<file path="src/rtl/fft_input_reorder_pkg.sv">
// fft_input_reorder_pkg: default sizes, complex sample type and bit-reversal helper
// shared by the fft_input_reorder block.
package fft_pkg;
  localparam int DEF_DATA_WIDTH = 4;
  localparam int DEF_N_POINTS = 4;
  localparam int LOG2N = $clog2(DEF_N_POINTS);
  typedef struct packed {
    logic [DEF_DATA_WIDTH-1:0] re;
    logic [DEF_DATA_WIDTH-1:0] im;
  } cplx_t;
  function automatic logic [15:0] bitrev(input logic [15:0] idx, input int log2n);
    logic [15:0] r;
    r = '0;
    for (int i = 0; i < 16; i++)
      if (i < log2n) r[i] = idx[log2n-1-i];
    return r;
  endfunction
endpackage

</file>
<file path="src/rtl/fft_input_reorder_bank.sv">
// fft_reorder_bank: N-entry sample store with one write port and two combinational
// read ports; contents are deliberately not reset.
module fft_reorder_bank
  import fft_pkg::*;
#(
  parameter int W = 8,
  parameter int N = 4,
  localparam int AW = $clog2(N)
) (
  input  logic          clk,
  input  logic          i_we,
  input  logic [AW-1:0] i_waddr,
  input  logic [W-1:0]  i_wdata,
  input  logic [AW-1:0] i_raddr_a,
  input  logic [AW-1:0] i_raddr_b,
  output logic [W-1:0]  o_rdata_a,
  output logic [W-1:0]  o_rdata_b
);
  logic [W-1:0] r_mem [N];
  always_ff @(posedge clk)
    if (i_we) r_mem[i_waddr] <= i_wdata;
  assign o_rdata_a = r_mem[i_raddr_a];
  assign o_rdata_b = r_mem[i_raddr_b];
endmodule

</file>
<file path="src/rtl/fft_input_reorder.sv">
// fft_input_reorder: buffers a frame of complex samples and emits butterfly operand pairs
// in bit-reversed order. Define FFT_REORDER_PINGPONG_EN for two overlapping banks.
module fft_input_reorder
  import fft_pkg::*;
#(
  parameter int DATA_WIDTH = DEF_DATA_WIDTH,
  parameter int N_POINTS = DEF_N_POINTS,
  localparam int LG = $clog2(N_POINTS),
  localparam int PW = LG - 1
) (
  input  logic                  CLK,
  input  logic                  reset,
  input  logic                  in_valid,
  output logic                  in_ready,
  input  logic [DATA_WIDTH-1:0] in_real,
  input  logic [DATA_WIDTH-1:0] in_imag,
  output logic                  out_valid,
  input  logic                  out_ready,
  output logic [DATA_WIDTH-1:0] real_in_0,
  output logic [DATA_WIDTH-1:0] imag_in_0,
  output logic [DATA_WIDTH-1:0] real_in_1,
  output logic [DATA_WIDTH-1:0] imag_in_1,
  output logic [PW-1:0]         pair_idx,
  output logic                  out_last
);
  typedef struct packed {
    logic [DATA_WIDTH-1:0] re;
    logic [DATA_WIDTH-1:0] im;
  } sample_t;
`ifdef FFT_REORDER_PINGPONG_EN
  localparam logic PP = 1'b1;
`else
  localparam logic PP = 1'b0;
`endif
  logic [LG-1:0] r_wr_cnt;
  logic [PW-1:0] r_rd_cnt;
  logic [1:0]    r_full;
  logic          r_wr_bank, r_rd_bank;
  logic          w_wr, w_rd, w_wr_last, w_rd_last;
  logic [1:0]    w_set, w_clr;
  logic [LG-1:0] w_addr_a, w_addr_b;
  sample_t       w_a [2];
  sample_t       w_b [2];
  sample_t       w_sa, w_sb;
  assign in_ready  = !r_full[r_wr_bank];
  assign out_valid = r_full[r_rd_bank];
  assign w_wr      = in_valid && in_ready;
  assign w_rd      = out_valid && out_ready;
  assign w_wr_last = r_wr_cnt == LG'(N_POINTS - 1);
  assign w_rd_last = r_rd_cnt == PW'(N_POINTS / 2 - 1);
  assign w_set     = {2{w_wr && w_wr_last}} & (r_wr_bank ? 2'b10 : 2'b01);
  assign w_clr     = {2{w_rd && w_rd_last}} & (r_rd_bank ? 2'b10 : 2'b01);
  // bitrev(2p) always has a clear MSB, so the partner index is just that bit set
  assign w_addr_a  = LG'(bitrev(16'({r_rd_cnt, 1'b0}), LG));
  assign w_addr_b  = {1'b1, w_addr_a[LG-2:0]};
`ifdef FFT_REORDER_PINGPONG_EN
  fft_reorder_bank #(.W(2*DATA_WIDTH), .N(N_POINTS)) u_bank0 (
    .clk(CLK), .i_we(w_wr && !r_wr_bank), .i_waddr(r_wr_cnt), .i_wdata({in_real, in_imag}),
    .i_raddr_a(w_addr_a), .i_raddr_b(w_addr_b), .o_rdata_a(w_a[0]), .o_rdata_b(w_b[0])
  );
  fft_reorder_bank #(.W(2*DATA_WIDTH), .N(N_POINTS)) u_bank1 (
    .clk(CLK), .i_we(w_wr && r_wr_bank), .i_waddr(r_wr_cnt), .i_wdata({in_real, in_imag}),
    .i_raddr_a(w_addr_a), .i_raddr_b(w_addr_b), .o_rdata_a(w_a[1]), .o_rdata_b(w_b[1])
  );
`else
  fft_reorder_bank #(.W(2*DATA_WIDTH), .N(N_POINTS)) u_bank0 (
    .clk(CLK), .i_we(w_wr), .i_waddr(r_wr_cnt), .i_wdata({in_real, in_imag}),
    .i_raddr_a(w_addr_a), .i_raddr_b(w_addr_b), .o_rdata_a(w_a[0]), .o_rdata_b(w_b[0])
  );
  assign w_a[1] = w_a[0];
  assign w_b[1] = w_b[0];
`endif
  assign w_sa      = w_a[r_rd_bank];
  assign w_sb      = w_b[r_rd_bank];
  assign real_in_0 = out_valid ? w_sa.re : '0;
  assign imag_in_0 = out_valid ? w_sa.im : '0;
  assign real_in_1 = out_valid ? w_sb.re : '0;
  assign imag_in_1 = out_valid ? w_sb.im : '0;
  assign pair_idx  = out_valid ? r_rd_cnt : '0;
  assign out_last  = out_valid && w_rd_last;
  always_ff @(posedge CLK or posedge reset)
    if (reset) begin
      r_wr_cnt  <= '0;
      r_rd_cnt  <= '0;
      r_full    <= '0;
      r_wr_bank <= 1'b0;
      r_rd_bank <= 1'b0;
    end else begin
      if (w_wr) r_wr_cnt <= r_wr_cnt + LG'(1);
      if (w_rd) r_rd_cnt <= r_rd_cnt + PW'(1);
      if (w_wr && w_wr_last) r_wr_bank <= r_wr_bank ^ PP;
      if (w_rd && w_rd_last) r_rd_bank <= r_rd_bank ^ PP;
      r_full <= (r_full | w_set) & ~w_clr;
    end
endmodule
</file>
<file path="config.mk">
export PLATFORM = ihp-sg13g2
export DESIGN_NAME = fft_input_reorder
export DESIGN_NICKNAME = d
export VERILOG_FILES = /design/src/rtl/fft_input_reorder_pkg.sv /design/src/rtl/fft_input_reorder_bank.sv /design/src/rtl/fft_input_reorder.sv
export SDC_FILE = /design/constraint.sdc
export NUM_CORES = 1
export LEC_CHECK = 0
export BUFFER_PORTS_ARGS = -buffer_cell sg13g2_buf_2
export CAP_MARGIN = 20
export CELL_PAD_IN_SITES_DETAIL_PLACEMENT = 1
export CELL_PAD_IN_SITES_GLOBAL_PLACEMENT = 2
export CORE_UTILIZATION = 42
export CTS_CLUSTER_DIAMETER = 30
export DETAILED_ROUTE_END_ITERATION = 12
export HOLD_SLACK_MARGIN = 0.12
export PLACE_DENSITY = 0.84
export SETUP_SLACK_MARGIN = 0.3
export SLEW_MARGIN = 40
export SYNTH_ARGS = -nofsm -noshare
export SYNTH_HDL_FRONTEND = slang
export SYNTH_SLANG_ARGS = --single-unit
</file>
<file path="constraint.sdc">
create_clock -name CLK -period 2 [get_ports CLK]
set_clock_uncertainty 0.05 [all_clocks]
set_input_delay 0.4 -clock CLK [delete_from_list [all_inputs] [get_ports CLK]]
set_output_delay 0.4 -clock CLK [all_outputs]
set_load 0.02 [all_outputs]
</file>
==> flow_metrics.tcl, run 1 <==
set metrics [dict create \
    grt_pass1_wl_mm 8.517 \
    endpoint_kind "primary output" \
    cts_made_buffers 9 \
    grt_max_degree 9 \
    cp_max_fo 8 \
    hold_depth 1 \
    path_cells "buf_1, buf_1, nand2b_1, a21oi_1, buf_2" \
    critical_path_required_ps 1550 \
    fmax_mhz 642.1 \
    place_hpwl_mm 4.089 \
    postCtsHoldBufs 0 \
    ir_drop_v 0.007760 \
    drt_pass1_iterations 4 \
    hp-class "reg -> reg" \
    synth_warnings 1 \
    holdPathEnd "u_bank0.r_mem[1][2]$_DFFE_PP_" \
    drt.antenna.violating_nets 0 \
    drv_cap 0 \
    r2r_slack_ps 850 \
    critPathMostFrequentCell "buf_1" \
    cts_tree "built" \
    syn_to_final_growth_pct 21.00 \
    fillCellCount 455 \
    cts-htree-levels 3 \
    hold_path_startpoint "u_bank0.r_mem[1][2]$_DFFE_PP_" \
    grt_overflow 0 \
    cts_max_path_buffers 2 \
    fp.dieH_um 119.7 \
    worst_r2r_endpoint "u_bank0.r_mem[1][0]$_DFFE_PP_" \
    use_metal3 0.08893 \
    setup_viol 0 \
    busiest_layer "Metal2" \
    use_metal2 0.1476 \
    synth_seq_area_share 0.5848 \
    grt_antenna_before_repair 0 \
    power_frac_comb 0.319 \
    yosysTopAreaCell "dfrbpq_1" \
    cp_num_buf_inv 3 \
    synth.distinct_cells 19 \
    metal4_usage 0 \
    numClockSinks 36 \
    multi_input_area_um2 1152 \
    seq_area_um2 1764 \
    grt_pass1_vias 1282 \
    io_pins 32 \
    routed_via_density 5.245 \
    synth_top_cells_by_area "dfrbpq_1 (58%), mux2_1 (19%), a21oi_1 (4.8%)" \
    cts.repair.resized 0 \
    total_power_mw 2.871 \
    start_util 0.4317 \
    layout_common_cells "dfrbpq_1 (36), mux2_1 (32), tiehi (32), buf_2 (31), nand2_1 (18)" \
    avgSynthCellArea_um2 21.24 \
    cp_top_family "buffers and inverters" \
    grt_setup_unrepaired "no" \
    post-cts-setup-buffers 0 \
    switching_power_uw 770.9 \
    wl_per_cell_um 25.35 \
    drt_iter0_markers 51 \
    fin_crit_ps 1557 \
    io_buffers 31 \
    path_class "reg -> out" \
    synthCells 142 \
    dieWidth_um 119.7 \
    placementRows 22 \
    critPathLaunchType "flop" \
    fp.dieArea_um2 14340 \
    clkLatencyLatePin_ps 230 \
    path_clk_slew_ps 40 \
    p_sw_frac 0.2685 \
    yosys.area.top_type_share 0.5848 \
    powerDensity_nw_per_um2 786.8 \
    drc 0 \
    diodes 0 \
    drive_above_1_share 0.2037 \
    clock_power_share 0.120 \
    groute.usage.overall 0.05738 \
    cpPeakStageDelay_ps 210 \
    finalNetCount 226 \
    final-hold-violation-count 0 \
    synth_seq_cells 36 \
    mostFrequentLayoutCell "dfrbpq_1" \
    wirelength_mm 5.476 \
    core-area_um2 6985 \
    finalWeightedCongestion 0.4789 \
    synthesis.area_um2 3016 \
    final.period_utilization 0.7787 \
    p_int_mw 2.100 \
    num_tap_cells 0 \
    status "complete, no violations" \
    drv_fanout 0 \
    final.setup.tns_ps 0 \
    arrival_ps 1110 \
    ff2ff_path_depth 3 \
    slowest_stage "dfrbpq_1" \
    vias 1133 \
    worstMarginPinSlew_ps 466.6 \
    seqPwrFrac 0.561 \
    drv_slew 0 \
    max_slew_margin 0.8139 \
    p_leak_nw 209.6 \
    reg2reg_from "r_wr_cnt[0]$_DFFE_PP0P_" \
    root_buffer "buf_4" \
]
-- power groups by stage --
stage / Clock [mW] / Sequential, mW / Combinational, mW
3_3_place_gp: 0 / 1.61 / 0.899
6_report: 0.345 / 1.61 / 0.915
2_1_floorplan: 0 / 1.57 / 0.676
5_1_grt: 0.390 / 1.64 / 1.01
4_1_cts: 0.357 / 1.61 / 0.936
3_5_place_dp: 0 / 1.63 / 0.929
-- how the worst max path moves through the flow --
stage,depth (start not counted),end,from
after detailed placement,4,u_bank0.r_mem[1][0]$_DFFE_PP_,in_valid
after CTS,5,real_in_0[3],r_rd_cnt$_DFFE_PP0P_
after floorplan,4,imag_in_0[0],r_full[0]$_DFF_PP0_
after global routing,5,real_in_0[3],r_rd_cnt$_DFFE_PP0P_
final,5,real_in_0[3],r_rd_cnt$_DFFE_PP0P_
after global placement,4,u_bank0.r_mem[1][4]$_DFFE_PP_,in_valid
-- synthesized netlist by cell type --
master / n
a21oi_1: 16
a22oi_1: 1
and2_1: 1
buf_1: 6
buf_2: 1
buf_8: 1
dfrbpq_1: 36
inv_1: 3
mux2_1: 32
nand2_1: 18
nand2b_1: 16
nand2b_2: 1
nand3_1: 1
nor2_1: 1
nor2_2: 1
nor3_2: 2
or3_1: 1
tiehi: 1
xnor2_1: 3
-- logic make-up after synthesis --
kind of cell / Yosys count / synth area share
compound gates: 17 / 0.05173
xor+xnor: 3 / 0.01444
buf+inv: 11 / 0.03069
flops: 36 / 0.5848
mux: 32 / 0.1925
other cells: 1 / 0.002407
simple gates: 42 / 0.1233
-- registers in the layout, indices dropped and copies added (netlist names) --
signal / count
u_bank0.r_mem: 32
r_wr_cnt: 2
r_full: 1
r_rd_cnt: 1
-- worst reg2reg max path, stage delays in order (launching register included) --
cell and delay (ps):
dfrbpq_1 240, nand2_1 110, nor3_2 390, mux2_1 250
-- cell type report --
cell class,instances,area share
clock buffer,9,0.03580
clock inverter,4,0.005967
inverter,3,0.004475
multi-input combinational,94,0.3158
sequential,36,0.4833
tie,32,0.06365
timing repair buffer,38,0.09100
-- per-stage QoR --
step | instance area [um2] | hold slack, ps | utilization | cells | setup slack (ps)
2_1_floorplan | 3241 | 249.1 | - | 173 | 732.4
3_3_place_gp | 3496 | 258.3 | 0.5005 | 203 | 632.4
3_5_place_dp | 3496 | 260.8 | 0.5005 | 203 | 621.2
4_1_cts | 3649 | 264.6 | 0.5223 | 216 | 406.3
5_1_grt | 3649 | 242.1 | 0.5223 | 216 | 301.3
6_report | 3649 | 271.1 | 0.5223 | 216 | 442.5
-- layer usage --
| layer | vias to the layer above | routed length, um | part of all wire |
|---|---|---|---|
| Metal5 | - | 0 | 0 |
| Metal4 | 0 | 38 | 0.0069 |
| Metal3 | 6 | 2404 | 0.44 |
| Metal2 | 506 | 3034 | 0.55 |
| Metal1 | 621 | - | - |
Note: power is estimated with default switching activity, not from simulation.
==> inputs of run 2 (changes only) <==
--- a/config.mk
+++ b/config.mk
@@ -9,11 +9,11 @@
 export CAP_MARGIN = 20
 export CELL_PAD_IN_SITES_DETAIL_PLACEMENT = 1
 export CELL_PAD_IN_SITES_GLOBAL_PLACEMENT = 2
-export CORE_UTILIZATION = 42
+export CORE_UTILIZATION = 39
 export CTS_CLUSTER_DIAMETER = 30
 export DETAILED_ROUTE_END_ITERATION = 12
 export HOLD_SLACK_MARGIN = 0.12
-export PLACE_DENSITY = 0.84
+export PLACE_DENSITY = 0.78
 export SETUP_SLACK_MARGIN = 0.3
 export SLEW_MARGIN = 40
 export SYNTH_ARGS = -nofsm -noshare
==> constraint.sdc (replaced) <==
create_clock -name CLK -period 1.48 [get_ports CLK]
set_clock_uncertainty 0.05 [all_clocks]
set_input_delay 0.296 -clock CLK [delete_from_list [all_inputs] [get_ports CLK]]
set_output_delay 0.296 -clock CLK [all_outputs]
set_load 0.02 [all_outputs]
==> flow_metrics.tcl, run 2 (synthesis gave the netlist of run 1 again) <==
set metrics [dict create \
    status "complete, no violations" \
    mostFrequentLayoutCell "dfrbpq_1" \
    start_util 0.4151 \
    wl_per_cell_um 25.98 \
    final.setup.worst_slack_ps 271.2 \
    drt.antenna.violating_nets 0 \
    diodes 0 \
    cts_made_buffers 9 \
    total_power_mw 4.218 \
    cts_max_path_buffers 2 \
    path_clk_slew_ps 40 \
    dieWidth_um 122.9 \
    setup_viol 0 \
    core-area_um2 7265 \
    drv_cap 0 \
    layout_common_cells "dfrbpq_1 (34), mux2_1 (32), tiehi (32), buf_2 (31), nand2_1 (17)" \
    critPathLaunchType "flop" \
    io_buffers 31 \
    fillCellCount 468 \
    syn_to_final_growth_pct 29.90 \
    fmax_mhz 827.3 \
    p_leak_nw 215.1 \
    groute.usage.overall 0.05438 \
    fp.dieArea_um2 15110 \
    hp-class "in -> reg" \
    seq_area_um2 1767 \
    arrival_ps 860 \
    drv_slew 0 \
    clkLatencyLatePin_ps 220 \
    final.period_utilization 0.8168 \
    cp_num_buf_inv 3 \
    fin_crit_ps 1209 \
    grt_pass1_wl_mm 8.992 \
    place_inst 205 \
    largest_reg_flops 32 \
    wirelength_mm 5.768 \
    num_tap_cells 0 \
    fp.dieH_um 122.9 \
    place_area_um2 3514 \
    cpPeakStageDelay_ps 200 \
    multi_input_area_um2 1196 \
    numClockSinks 36 \
    max_slew_margin 0.8955 \
    reg.largest.list "u_bank0.r_mem x32, r_wr_cnt x2" \
    drive_above_1_share 0.2973 \
    regMostFlops "u_bank0.r_mem" \
    cts-htree-levels 3 \
    cts_tree "built" \
    cp_top_family "buffers and inverters" \
    root_buffer "buf_4" \
    grt_pass1_vias 1315 \
    grt_max_degree 9 \
    cp_max_fo 8 \
    grt_setup_unrepaired "yes" \
    routed_via_density 5.122 \
    finalWeightedCongestion 0.4891 \
    endpoint_kind "primary output" \
    r2r_slack_ps 390 \
    final.setup.tns_ps 0 \
    critical_path_required_ps 1130 \
    grt_overflow 0 \
    drc 0 \
    dp_slack_ps 271.5 \
    critPathMostFrequentCell "buf_8" \
    instances_no_fill 222 \
    finalNetCount 232 \
    grt_antenna_before_repair 0 \
    path_cells "buf_8, buf_8, nand2b_1, a21oi_2, buf_8" \
    drv_fanout 0 \
    drt_iter0_markers 42 \
    ir_drop_v 0.005563 \
    powerDensity_nw_per_um2 1077 \
    io_pins 32 \
    final-hold-violation-count 0 \
    vias 1137 \
    place_hpwl_mm 4.275 \
    placementRows 22 \
    worstMarginPinSlew_ps 262.0 \
    drt_pass1_iterations 4 \
    path_class "reg -> out" \
    final_area_um2 3917 \
    slowest_stage "dfrbpq_2" \
]
run 2: cell count changes in the layout (fill, tap and decap cells not counted), sizes merged:
| cell | before | now |
|---|---|---|
| buf | 47 | 53 |
run 2: metrics by stage:
stage / util / hold WS, ps
floorplan: - / 249.1
global placement: 0.4838 / 258.3
detailed placement: 0.4838 / 262.3
CTS: 0.5257 / 175.3
global route: 0.5392 / 159.3
finish: 0.5392 / 180.5
run 2: report_power, final:
part | internal, mW | switching (mW)
Sequential | 1.99 | 0.186
Combinational | 0.872 | 0.709
Clock | 0.231 | 0.229
run 2: final cells by class:
type,count,share of cell area
repair buffers,44,0.1408
inverters,3,0.004632
clock inverters,4,0.005558
flip-flops and latches,36,0.4511
clock buffers,9,0.03335
multi-input cells,94,0.3052
tie cells,32,0.05929
run 2: worst reg2reg max path, stage by stage, from the launching register on:
cell and delay [ps]:
dfrbpq_2 200, buf_2 110, nand2b_2 140, or3_2 290
mux2_1 180
run 2: worst paths after layout:
check	depth (start not counted)	end	from
min reg2reg	1	u_bank0.r_mem[1][2]$_DFFE_PP_	u_bank0.r_mem[1][2]$_DFFE_PP_
max reg2reg	4	u_bank0.r_mem[0][1]$_DFFE_PP_	r_full[0]$_DFF_PP0_
min	2	r_full[0]$_DFF_PP0_	out_ready
max	5	imag_in_0[2]	r_rd_cnt$_DFFE_PP0P_
max in group asynchronous	2	r_wr_cnt[0]$_DFFE_PP0P_	reset
min in group asynchronous	2	r_full[0]$_DFF_PP0_	reset
run 2: routing by layer:
layer / global-route usage / vias up / wire (um)
Metal1: - / 633 / -
Metal2: 0.1425 / 502 / 3426
Metal3: 0.08268 / 2 / 2335
Metal4: 0 / 0 / 6
Metal5: 0 / - / 0
run 2: timing repair:
item | in CTS | in global routing
setup buffers | 2 | 2
pin swaps | 12 | 1
resized for setup | 25 | 8
setup endpoints to repair | 17 | 29
hold buffers | 0 | 0
==> inputs of run 3 (changes only) <==
==> constraint.sdc (replaced) <==
create_clock -name CLK -period 1.2 [get_ports CLK]
set_clock_uncertainty 0.05 [all_clocks]
set_input_delay 0.24 -clock CLK [delete_from_list [all_inputs] [get_ports CLK]]
set_output_delay 0.24 -clock CLK [all_outputs]
set_load 0.02 [all_outputs]
==> flow_metrics.tcl, run 3 (synthesis gave the netlist of run 1 again) <==
set metrics [dict create \
    clock_power_share 0.099 \
    syn_to_final_growth_pct 51.87 \
    hold_slack_ps 181.6 \
    drv_fanout 0 \
    reg.largest.list "u_bank0.r_mem x32, r_wr_cnt x2" \
    cts_max_path_buffers 2 \
    seqPwrFrac 0.443 \
    cts_made_buffers 9 \
    num_tap_cells 0 \
    ff2ff_path_depth 5 \
    cts_tree "built" \
    setup_viol 0 \
    drt.antenna.violating_nets 0 \
    layout_common_cells "dfrbpq_1 (34), buf_8 (33), mux2_1 (32), tiehi (32)" \
    wl_per_cell_um 25.81 \
    largest_reg_flops 32 \
    routed_via_density 4.979 \
    grt_pass1_wl_mm 9.561 \
    slowest_stage "dfrbpq_2" \
    worst_r2r_endpoint "u_bank0.r_mem[2][3]$_DFFE_PP_" \
    max_slew_margin 0.9260 \
    grt_antenna_before_repair 0 \
    final.period_utilization 0.9732 \
    switching_power_mw 1.597 \
    fp.dieArea_um2 15110 \
    vias 1210 \
    fp.dieH_um 122.9 \
    grt_overflow 0 \
    drt_iter0_markers 41 \
    drc 0 \
    grt_max_degree 9 \
    grt_setup_unrepaired "yes" \
    mostFrequentLayoutCell "dfrbpq_1" \
    place_hpwl_mm 4.374 \
    drv_slew 0 \
    cts-htree-levels 3 \
    clkLatencyLatePin_ps 220 \
    critPathMostFrequentCell "buf_8" \
    final-hold-violation-count 0 \
    path_cells "buf_8, buf_8, nand2b_1, a21oi_2, buf_8" \
    drt_pass1_iterations 4 \
    cpPeakStageDelay_ps 210 \
    start_util 0.4151 \
    numClockSinks 36 \
    arrival_ps 880 \
    diodes 0 \
    powerDensity_nw_per_um2 1336 \
    endpoint_kind "primary output" \
    root_buffer "buf_4" \
    finalWeightedCongestion 0.4790 \
    placementRows 22 \
    groute.usage.overall 0.05821 \
    seq_area_um2 1767 \
    io_buffers 31 \
    worstMarginPinSlew_ps 185.4 \
    hold_depth 2 \
    path_class "reg -> out" \
    grt_pass1_vias 1416 \
    fin_crit_ps 1168 \
    fillCellCount 443 \
    p_leak_nw 187.1 \
    critical_path_required_ps 910 \
    reg2reg_from "r_full[0]$_DFF_PP0_" \
    final.setup.tns_ps 0 \
    path_clk_slew_ps 40 \
    holdPathEnd "u_bank0.r_mem[0][0]$_DFFE_PP_" \
    core-area_um2 7265 \
    r2r_slack_ps 150 \
    p_sw_frac 0.2609 \
    dieWidth_um 122.9 \
    ir_drop_v 0.01072 \
    critPathLaunchType "flop" \
    drive_above_1_share 0.3827 \
    hold_path_startpoint "in_imag[0]" \
    cp_max_fo 7 \
    status "complete, no violations" \
    regMostFlops "u_bank0.r_mem" \
    fmax_mhz 856.2 \
    wirelength_mm 6.273 \
    total_power_mw 6.120 \
    power_frac_comb 0.458 \
    hp-class "in -> reg" \
    drv_cap 0 \
    p_int_mw 4.523 \
    multi_input_area_um2 1268 \
    finalNetCount 250 \
    io_pins 32 \
]
[run 3: routing by layer]
metal | GRT usage | part of all wire | wire (um)
Metal4 | 0 | 0.0011 | 7
Metal2 | 0.1603 | 0.61 | 3849
Metal5 | 0 | 0 | 0
Metal3 | 0.08268 | 0.39 | 2416
[run 3: final cells by class]
cell class / instances / share of cell area
sequential: 36 / 0.3859
clock inverter: 4 / 0.004754
timing repair buffer: 62 / 0.2437
inverter: 3 / 0.004754
tie: 32 / 0.05071
clock buffer: 12 / 0.03328
multi-input combinational: 94 / 0.2769
[run 3: power by group through the flow]
| stage | logic (mW) | registers (mW) | clock network (mW) |
|---|---|---|---|
| final | 2.80 | 2.71 | 0.608 |
| after global routing | 2.99 | 2.76 | 0.676 |
| after CTS | 2.61 | 2.70 | 0.625 |
| after detailed placement | 1.72 | 2.72 | 0 |
| after global placement | 1.66 | 2.69 | 0 |
| after floorplan | 1.28 | 2.62 | 0 |
[run 3: how the worst max path moves through the flow]
stage / from / depth (start not counted) / end
2_1_floorplan: r_full[0]$_DFF_PP0_ / 4 / u_bank0.r_mem[2][0]$_DFFE_PP_
3_3_place_gp: in_valid / 4 / u_bank0.r_mem[0][4]$_DFFE_PP_
3_5_place_dp: in_valid / 4 / u_bank0.r_mem[0][5]$_DFFE_PP_
4_1_cts: r_rd_cnt$_DFFE_PP0P_ / 5 / real_in_0[0]
5_1_grt: r_rd_cnt$_DFFE_PP0P_ / 5 / real_in_0[3]
6_report: r_rd_cnt$_DFFE_PP0P_ / 5 / imag_in_1[0]
[run 3: per-stage QoR]
step	instances	utilization	setup WS [ps]	cell area (um2)
after floorplan	173	-	151.8	3351
after global placement	212	0.5030	131.5	3654
after global routing	243	0.6304	-32.28	4580
after CTS	243	0.6121	30.45	4447
after detailed placement	212	0.5030	115.8	3654
final	243	0.6304	32.11	4580
[run 3: repair_timing]
action	in CTS	in global routing
endpoints found under the setup margin	51	53
endpoints found under the hold margin	1	0
hold buffers	1	0
setup buffers	14	0
resized for setup	60	13
pin swaps	16	7
[run 3: critical path: cells and delay by family (launching register included)]
family	cells	cell delay [ps]
compound gates	1	90
buf+inv	3	270
flops	1	210
simple gates	1	100
